### src/rtl/ncnet_adder_arbiter.sv
// Round-robin arbiter sharing one 2-stage add-add-subtract pipeline among
// several requesters; results return with a one-hot acknowledge.
module ncnet_adder_arbiter #(
  parameter int unsigned P_DATA_WIDTH = 4,
  parameter int unsigned P_NUM_REQ    = 4,
  parameter int unsigned P_ID_WIDTH   = 2
) (
  input  logic                              i_clk,
  input  logic                              i_rst,
  input  logic                              i_en,
  input  logic [P_NUM_REQ-1:0]              i_req,
  input  logic [P_NUM_REQ*P_DATA_WIDTH-1:0] i_add1,
  input  logic [P_NUM_REQ*P_DATA_WIDTH-1:0] i_add2,
  input  logic [P_NUM_REQ*P_DATA_WIDTH-1:0] i_miuns,
  output logic [P_NUM_REQ-1:0]              o_ack,
  output logic [P_ID_WIDTH-1:0]             o_ack_id,
  output logic [P_DATA_WIDTH-1:0]           o_sum,
  output logic                              o_busy
);

  localparam int unsigned W  = P_DATA_WIDTH;
  localparam int unsigned N  = P_NUM_REQ;
  localparam int unsigned IW = P_ID_WIDTH;

  logic [N-1:0]  pend;
  logic [N-1:0]  elig;
  logic [N-1:0]  gnt_oh;
  logic [N-1:0]  ack_next;
  logic [IW-1:0] ptr;
  logic [IW-1:0] ptr_next;
  logic [IW-1:0] gnt_id;
  logic          gnt_vld;
  logic [IW:0]   scan;

  logic [W-1:0]  add1_a  [N];
  logic [W-1:0]  add2_a  [N];
  logic [W-1:0]  miuns_a [N];

  logic          s1_vld;
  logic [W-1:0]  s1_ab;
  logic [W-1:0]  s1_nc;
  logic [IW-1:0] s1_id;

  // Unpack per-requester operand slices
  always_comb begin
    for (int k = 0; k < N; k++) begin
      add1_a[k]  = i_add1[k*W +: W];
      add2_a[k]  = i_add2[k*W +: W];
      miuns_a[k] = i_miuns[k*W +: W];
    end
  end

  // Round-robin pick: first eligible requester at or after ptr, wrapping.
  // Pending requesters stay masked through their ack cycle, so a release
  // edge can never re-grant the same requester.
  always_comb begin
    elig    = i_req & ~pend & {N{i_en}};
    gnt_vld = 1'b0;
    gnt_id  = '0;
    scan    = '0;
    for (int i = 0; i < N; i++) begin
      scan = {1'b0, ptr} + (IW+1)'(i);
      if (scan >= (IW+1)'(N)) begin
        scan = scan - (IW+1)'(N);
      end
      if (!gnt_vld && elig[scan[IW-1:0]]) begin
        gnt_vld = 1'b1;
        gnt_id  = scan[IW-1:0];
      end
    end
    gnt_oh = '0;
    if (gnt_vld) begin
      gnt_oh[gnt_id] = 1'b1;
    end
    ptr_next = ptr;
    if (gnt_vld) begin
      ptr_next = (gnt_id == IW'(N - 1)) ? '0 : gnt_id + IW'(1);
    end
  end

  always_comb begin
    ack_next = '0;
    if (s1_vld) begin
      ack_next[s1_id] = 1'b1;
    end
  end

  // Stage 1 captures the partial sum and negated subtrahend; stage 2 finishes
  always_ff @(posedge i_clk or posedge i_rst) begin
    if (i_rst) begin
      pend     <= '0;
      ptr      <= '0;
      s1_vld   <= 1'b0;
      s1_ab    <= '0;
      s1_nc    <= '0;
      s1_id    <= '0;
      o_ack    <= '0;
      o_ack_id <= '0;
      o_sum    <= '0;
    end else begin
      pend   <= (pend & ~o_ack) | gnt_oh;
      ptr    <= ptr_next;
      s1_vld <= gnt_vld;
      if (gnt_vld) begin
        s1_ab <= add1_a[gnt_id] + add2_a[gnt_id];
        s1_nc <= ~miuns_a[gnt_id] + W'(1);
        s1_id <= gnt_id;
      end
      o_ack <= ack_next;
      if (s1_vld) begin
        o_sum    <= s1_ab + s1_nc;
        o_ack_id <= s1_id;
      end
    end
  end

  assign o_busy = (|pend) | s1_vld;

endmodule

### config.mk
export PLATFORM = ihp-sg13g2
export DESIGN_NAME = ncnet_adder_arbiter
export DESIGN_NICKNAME = d
export VERILOG_FILES = /design/src/rtl/ncnet_adder_arbiter.sv
export SDC_FILE = /design/constraint.sdc
export NUM_CORES = 1
export LEC_CHECK = 0
export ABC_AREA = 0
export BUFFER_PORTS_ARGS = -buffer_cell sg13g2_buf_2
export CAP_MARGIN = 25
export CORE_MARGIN = 20
export CORE_UTILIZATION = 52
export CTS_CLUSTER_DIAMETER = 150
export DETAILED_ROUTE_END_ITERATION = 7
export GPL_ROUTABILITY_DRIVEN = 0
export PLACE_DENSITY = 0.92
export SETUP_SLACK_MARGIN = 0.5
export SYNTH_ARGS = -nofsm -noshare
export SYNTH_HDL_FRONTEND = slang
export SYNTH_SLANG_ARGS = --single-unit
### constraint.sdc
create_clock -name i_clk -period 1.8 [get_ports i_clk]
set_input_delay 0.18 -clock i_clk [delete_from_list [all_inputs] [get_ports i_clk]]
set_output_delay 0.18 -clock i_clk [all_outputs]
set_load 0.02 [all_outputs]
==> results of run 1 <==
[per-layer routing]
metal   part of all wire  global-route usage
Metal3              0.41               0.113
Metal2              0.50               0.188
Metal4             0.092             0.00964
Metal5            0.0026                   0
[report_power, final]
part	switching [mW]	total, mW	internal, mW
combinational	0.571	1.25	0.677
clock	0.118	0.234	0.117
sequential	0.142	1.32	1.18
total	0.831	2.80	1.97
[registers in the layout, indices dropped and copies added, names as in the netlist]
| name | flops |
|---|---|
| o_ack | 4 |
| o_sum | 4 |
| pend | 4 |
| s1_ab | 4 |
| s1_nc | 4 |
| o_ack_id | 2 |
| ptr | 2 |
| s1_id | 2 |
| s1_vld | 1 |
[final cells by class]
cell class	instances	area (sq um)	share of cell area
inverter	8	43.5	0.0103
clock buffer	7	87.1	0.0205
sequential	27	1330	0.314
clock inverter	1	5.44	0.00128
multi-input combinational	127	1690	0.398
timing repair buffer	110	1090	0.256
[metrics by stage]
stage / instances / util
floorplan: 170 / -
global placement: 243 / 0.684
detailed placement: 243 / 0.684
CTS: 271 / 0.750
global route: 280 / 0.768
finish: 280 / 0.768
[worst paths after layout]
path,from,endpoint,depth (start not counted)
worst max-delay path,ptr[1],s1_ab[2],11
worst min-delay path,o_ack[1],pend[1],1
worst max register to register,ptr[1],s1_ab[2],11
worst min register to register,o_ack[1],pend[1],1
max in group asynchronous,i_rst,pend[1],3
min in group asynchronous,i_rst,o_sum[2],2
[synthesized netlist by cell type (2+ instances only)]
cell type | n | area share
nor2_1 | 9 | 0.021
nand4_1 | 5 | 0.018
nand2b_1 | 5 | 0.015
nand3_1 | 3 | 0.0088
and3_1 | 4 | 0.016
o21ai_1 | 17 | 0.050
inv_1 | 8 | 0.014
buf_4 | 3 | 0.014
xnor2_1 | 15 | 0.070
dfrbpq_1 | 27 | 0.43
a22oi_1 | 2 | 0.0070
buf_1 | 3 | 0.0070
nand3b_1 | 3 | 0.012
xor2_1 | 4 | 0.019
buf_2 | 2 | 0.0059
a21oi_1 | 4 | 0.012
nor4_1 | 2 | 0.0070
nor2b_1 | 5 | 0.015
nor3_1 | 5 | 0.015
mux2_1 | 4 | 0.023
mux4_1 | 11 | 0.14
a21o_1 | 5 | 0.020
nand2_1 | 16 | 0.037
or3_1 | 4 | 0.016
[kinds of logic after synthesis]
| logic type | synth area share |
|---|---|
| compound gates | 0.0937 |
| mux | 0.159 |
| flops | 0.427 |
| buf+inv | 0.0410 |
| simple gates | 0.191 |
| xor+xnor | 0.0890 |
[timing repair]
| action | CTS | global route |
|---|---|---|
| resized for setup | 21 | 9 |
| pin swaps | 15 | 12 |
| setup buffers | 20 | 9 |
| endpoints found under the hold margin | 0 | 0 |
| endpoints found under the setup margin | 8 | 12 |
==> reports/metrics.csv, run 1 <==
stage;metric;value;unit
clock_tree;root buf cell;buf_4;
clock_tree;# H-tree levels;2;
drt;Vias/cell;6.31;
floorplanning;IO Count;66;
timing;fmax;585;MHz
drt;Metal4 WL;754;microns
timing;max-fanout violation count;0;
power_and_ir_drop;worst vdd ir;7.11;mV
final_layout;most common cell after layout, fill and taps aside;buf_2;
hold_path;Min-Delay Path Class;flop to flop;
global_route;initial antenna violation count;0;
floorplanning;Die Wd;117;microns
logic_synthesis;Cells after Synth;170;
job;max_cap viols;0;
drt;initial drt markers;145;
floorplanning;row cnt;19;
worst_setup_path;cell class contributing the biggest share of worst-path delay;compound AO/OA/AOI/OAI gates;
clock_tree;CTS tree;done;
logic_synthesis;most common flop cell mapped by yosys;dfrbpq_1;
logic_synthesis;Yosys cell types;28;
worst_setup_path;Worst path max stage delay;220;ps
logic_synthesis;Avg Cell Area, Syn;18.2;sq um
drt;DR vias;1766;
drt;ANT nets after route;0;
global_route;GRT Residual Overflow;0;
clock_tree;Hold Buf Count CTS;0;
placement;number of port buffers;65;
drt;Metal2 wire length;4100;microns
worst_setup_path;Data arrival, critical path;1770;ps
worst_setup_path;Crit-path slowest cell;dfrbpq_2;
timing;Fin. Hold Viols;0;
drt;DRT Wirelength;8230;microns
global_route;first-pass GRT wire length;11500;microns
drt;Metal3 wire length;3360;microns
placement;DP Area;3770;sq um
floorplanning;Core Region;5520;sq um
worst_setup_path;WS Path Type;flop to flop;
clock_tree;clk slew on worst S/H paths;50;ps
worst_setup_path;r2r setup slk;90;ps
timing;final period utilization;0.950;
power_and_ir_drop;PD cells;662;nW/um^2
final_layout;antenna cells;0;
global_route;largest net degree at the start of global routing;9;
drt;drc violations;0;
timing;clock skew;8.14;ps
timing;worst slew pin tran;233;ps
floorplanning;Taps Inserted;0;
final_layout;area grow syn2layout;36.8;%
final_layout;share of layout cells above drive strength 1;0.357;
final_layout;Final Cell Area;4240;sq um
timing;min setup slack post-route;90.1;ps
floorplanning;die height;117;microns
timing;final hold slack;277;ps
logic_synthesis;sequential share of the synthesized area;0.427;
timing;fin crit period;1710;ps
logic_synthesis;synth warn;1;
global_route;overall track demand over capacity in global routing;0.0748;
placement;HPWL after DPL;5390;microns
worst_setup_path;Worst setup SP type;flop;
timing;total negative slack;0;ps
final_layout;fill count;220;
clock_tree;# clock sinks;27;
timing;relative slew slack;0.907;
timing;max-slew violations;0;
drt;DRT Pass-1 Iters;4;
clock_tree;Worst-Skew Late Latency;190;ps
logic_synthesis;Synth Net Count;225;
clock_tree;CTS buffer count;5;
timing;unrepaired setup endpoints after global routing;true;
worst_setup_path;crit path max fanout;5;
power_and_ir_drop;Leakage;116;nW
worst_setup_path;critical path cell sequence;and2_1 -> o21ai_1 -> a221oi_1 -> buf_2 -> buf_8 -> mux4_1 -> nand4_1 -> a22oi_1 -> buf_2 -> xnor2_1 -> o21ai_1;
final_layout;commonest non-fill, non-tap cells in the layout;buf_2, buf_1, dfrbpq_1, o21ai_1;
logic_synthesis;cell area after synthesis;3100;sq um
run_status;status;finished, final reports clean;
clock_tree;Max clock buf depth;2;
floorplanning;Starting Density;0.562;
worst_setup_path;WP buf/inv;3;
floorplanning;die area;13700;sq um
placement;DP Worst Slack;154;ps
global_route;vias in the first global route;1671;
drt;routed wire length per instance;29.4;microns
final_layout;Total Nets Final;334;
timing;Finish-stage setup viols;0;
logic_synthesis;#FFs+latches synth;27;
worst_setup_path;crit end category;flop;
worst_setup_path;Worst EP required;1860;ps
power_and_ir_drop;Total Power;2.80;mW
(Power assumes the default switching activity.)
==> run 2, diff against run 1 <==
--- a/config.mk
+++ b/config.mk
@@ -9,11 +9,11 @@
 export BUFFER_PORTS_ARGS = -buffer_cell sg13g2_buf_2
 export CAP_MARGIN = 25
 export CORE_MARGIN = 20
-export CORE_UTILIZATION = 52
+export CORE_UTILIZATION = 50
 export CTS_CLUSTER_DIAMETER = 150
 export DETAILED_ROUTE_END_ITERATION = 7
 export GPL_ROUTABILITY_DRIVEN = 0
-export PLACE_DENSITY = 0.92
+export PLACE_DENSITY = 0.89
 export SETUP_SLACK_MARGIN = 0.5
 export SYNTH_ARGS = -nofsm -noshare
 export SYNTH_HDL_FRONTEND = slang
==> reports/metrics.csv, run 2 (same netlist as run 1, synthesis figures left out) <==
stage;metric;value;unit;change
timing;fmax;624;MHz;was 585 MHz
global_route;largest net degree at the start of global routing;9;;unchanged
worst_setup_path;cell class contributing the biggest share of worst-path delay;simple AND/OR/NAND/NOR gates;;was compound AO/OA/AOI/OAI gates
job;max_cap viols;0;;unchanged
drt;Metal4 WL;273;microns;was 754 microns
run_status;status;finished, final reports clean;;unchanged
final_layout;most common cell after layout, fill and taps aside;buf_2;;unchanged
floorplanning;row cnt;20;;was 19
drt;Metal2 wire length;3510;microns;was 4100 microns
drt;routed wire length per instance;25.9;microns;was 29.4 microns
worst_setup_path;reg-to-reg startpoint;ptr[1];;unchanged
hold_path;Min-Delay Path Class;primary input to flop;;was flop to flop
timing;fin crit period;1600;ps;was 1710 ps
worst_setup_path;crit end category;flop;;unchanged
worst_setup_path;reg-to-reg critical path endpoint;s1_ab[3];;was s1_ab[2]
floorplanning;Taps Inserted;0;;unchanged
drt;drc violations;0;;unchanged
worst_setup_path;Worst path max stage delay;240;ps;was 220 ps
global_route;GRT Residual Overflow;0;;unchanged
worst_setup_path;Worst setup SP type;flop;;unchanged
timing;max-fanout violation count;0;;unchanged
timing;Fin. Hold Viols;0;;unchanged
drt;Vias/cell;5.83;;was 6.31
floorplanning;die area;14100;sq um;was 13700 sq um
final_layout;share of layout cells above drive strength 1;0.358;;was 0.357
floorplanning;IO Count;66;;unchanged
timing;clock skew;6.74;ps;was 8.14 ps
clock_tree;Hold Buf Count CTS;0;;unchanged
clock_tree;CTS buffer count;5;;unchanged
timing;final hold slack;288;ps;was 277 ps
clock_tree;clk slew on worst S/H paths;40;ps;was 50 ps
placement;HPWL after DPL;5370;microns;was 5390 microns
hold_path;Min-Delay Path Depth;3;;was 1
timing;total negative slack;0;ps;unchanged
final_layout;commonest non-fill, non-tap cells in the layout;buf_2, buf_1, dfrbpq_1, o21ai_1, xnor2_1;;was buf_2, buf_1, dfrbpq_1, o21ai_1
power_and_ir_drop;PD cells;648;nW/um^2;was 662 nW/um^2
worst_setup_path;WS Path Type;flop to flop;;unchanged
hold_path;Hold Path Sink;s1_vld;;was pend[1]
drt;ANT nets after route;0;;unchanged
global_route;overall track demand over capacity in global routing;0.0674;;was 0.0748
worst_setup_path;most used cell, CP;nand4_1;;
final_layout;Core Util, Final;0.705;;was 0.768
timing;unrepaired setup endpoints after global routing;true;;unchanged
clock_tree;# clock sinks;27;;unchanged
worst_setup_path;Crit-path slowest cell;dfrbpq_2;;unchanged
timing;relative slew slack;0.908;;was 0.907
floorplanning;die height;119;microns;was 117 microns
worst_setup_path;WP buf/inv;1;;was 3
hold_path;worst hold start;i_en;;was o_ack[1]
final_layout;area grow syn2layout;34.5;%;was 36.8%
clock_tree;CTS tree;done;;unchanged
timing;final period utilization;0.890;;was 0.950
timing;max-slew violations;0;;unchanged
placement;DP Cell Count;242;;was 243
clock_tree;# H-tree levels;2;;unchanged
timing;worst slew pin tran;230;ps;was 233 ps
clock_tree;Max clock buf depth;2;;unchanged
floorplanning;Starting Density;0.524;;was 0.562
timing;Finish-stage setup viols;0;;unchanged
worst_setup_path;cells on worst reg2reg path;9;;was 11
global_route;vias in the first global route;1630;;was 1671
clock_tree;Worst-Skew Late Latency;190;ps;about the same
floorplanning;Die Wd;119;microns;was 117 microns
worst_setup_path;critical path cell sequence;and2_1 -> o21ai_1 -> a221oi_1 -> buf_2 -> mux4_1 -> nand4_1 -> a22oi_1 -> nand4_1 -> nand4_1;;was and2_1 -> o21ai_1 -> a221oi_1 -> buf_2 -> buf_8 -> mux4_1 -> nand4_1 -> a22oi_1 -> buf_2 -> xnor2_1 -> o21ai_1
floorplanning;Core Region;5910;sq um;was 5520 sq um
global_route;first-pass GRT wire length;10500;microns;was 11500 microns
global_route;initial antenna violation count;0;;unchanged
worst_setup_path;r2r setup slk;200;ps;was 90 ps
drt;DRT Pass-1 Iters;4;;unchanged
final_layout;antenna cells;0;;unchanged
drt;initial drt markers;91;;was 145
drt;DR vias;1597;;was 1766
worst_setup_path;Data arrival, critical path;1670;ps;was 1770 ps
worst_setup_path;Setup crit start;ptr[1];;unchanged
clock_tree;root buf cell;buf_4;;unchanged
power_and_ir_drop;worst vdd ir;6.19;mV;was 7.11 mV
placement;number of port buffers;65;;unchanged
worst_setup_path;crit path max fanout;7;;was 5
drt;Metal3 wire length;3310;microns;was 3360 microns
final_layout;Non-Filler Instances;274;;was 280
power_and_ir_drop;Leakage;144;nW;was 116 nW
drt;DRT Wirelength;7100;microns;was 8230 microns
final_layout;Total Nets Final;328;;was 334
worst_setup_path;Worst EP required;1870;ps;was 1860 ps
## run 2: cell types whose count changed in the layout (fill, tap and decap cells not counted), moves of 2 or more
cell     previous run  this run
buf_8               7         4
buf_1              30        28
buf_2              74        72
nand2_1            15        13
nand2_2             1         3
## run 2: final cells by class
| class | instances | area [sq um] |
|---|---|---|
| clock inverter | 1 | 5.44 |
| inverter | 8 | 43.5 |
| fill | 258 | 1750 |
| sequential | 27 | 1330 |
| clock buffer | 7 | 87.1 |
| timing repair buffer | 104 | 996 |
| multi-input combinational | 127 | 1710 |
## run 2: worst min-delay path, cell delays in order
cell,delay [ps]
buf_2,80
nand2_2,60
inv_1,100
## run 2: what timing repair did
action | 4_1_cts | 5_1_grt
endpoints found under the setup margin | 8 | 15
gates resized for setup | 15 | 17
pin swaps | 6 | 8
setup buffers | 17 | 7
## run 2: metrics by stage
| stage | setup slack (ps) | power, mW | cell area [sq um] |
|---|---|---|---|
| finish | 198 | 2.70 | 4170 |
| floorplan | 396 | 2.03 | 3120 |
| global route | 124 | 2.85 | 4170 |
| detailed placement | 105 | 2.27 | 3720 |
| CTS | 248 | 2.60 | 4000 |
| global placement | 156 | 2.23 | 3720 |
## run 2: power by group
group / total (mW) / switching, mW / internal (mW)
clock: 0.239 / 0.122 / 0.117
combinational: 1.14 / 0.511 / 0.627
sequential: 1.32 / 0.144 / 1.18
## run 2: how the worst max path moves through the flow
stage | to | slack, ps | cells after the start
2_1_floorplan | s1_ab[3] | 400 | 9
3_3_place_gp | s1_ab[3] | 160 | 11
3_5_place_dp | s1_nc[3] | 110 | 10
4_1_cts | s1_ab[3] | 250 | 9
5_1_grt | s1_ab[3] | 120 | 9
6_report | s1_ab[3] | 200 | 9
## run 2: routing by layer
metal | vias to the layer above | share of wire | GRT usage
Metal5 | - | 0 | 0
Metal4 | 0 | 0.038 | 0.00136
Metal3 | 42 | 0.47 | 0.111
Metal2 | 708 | 0.49 | 0.163
Metal1 | 847 | - | -
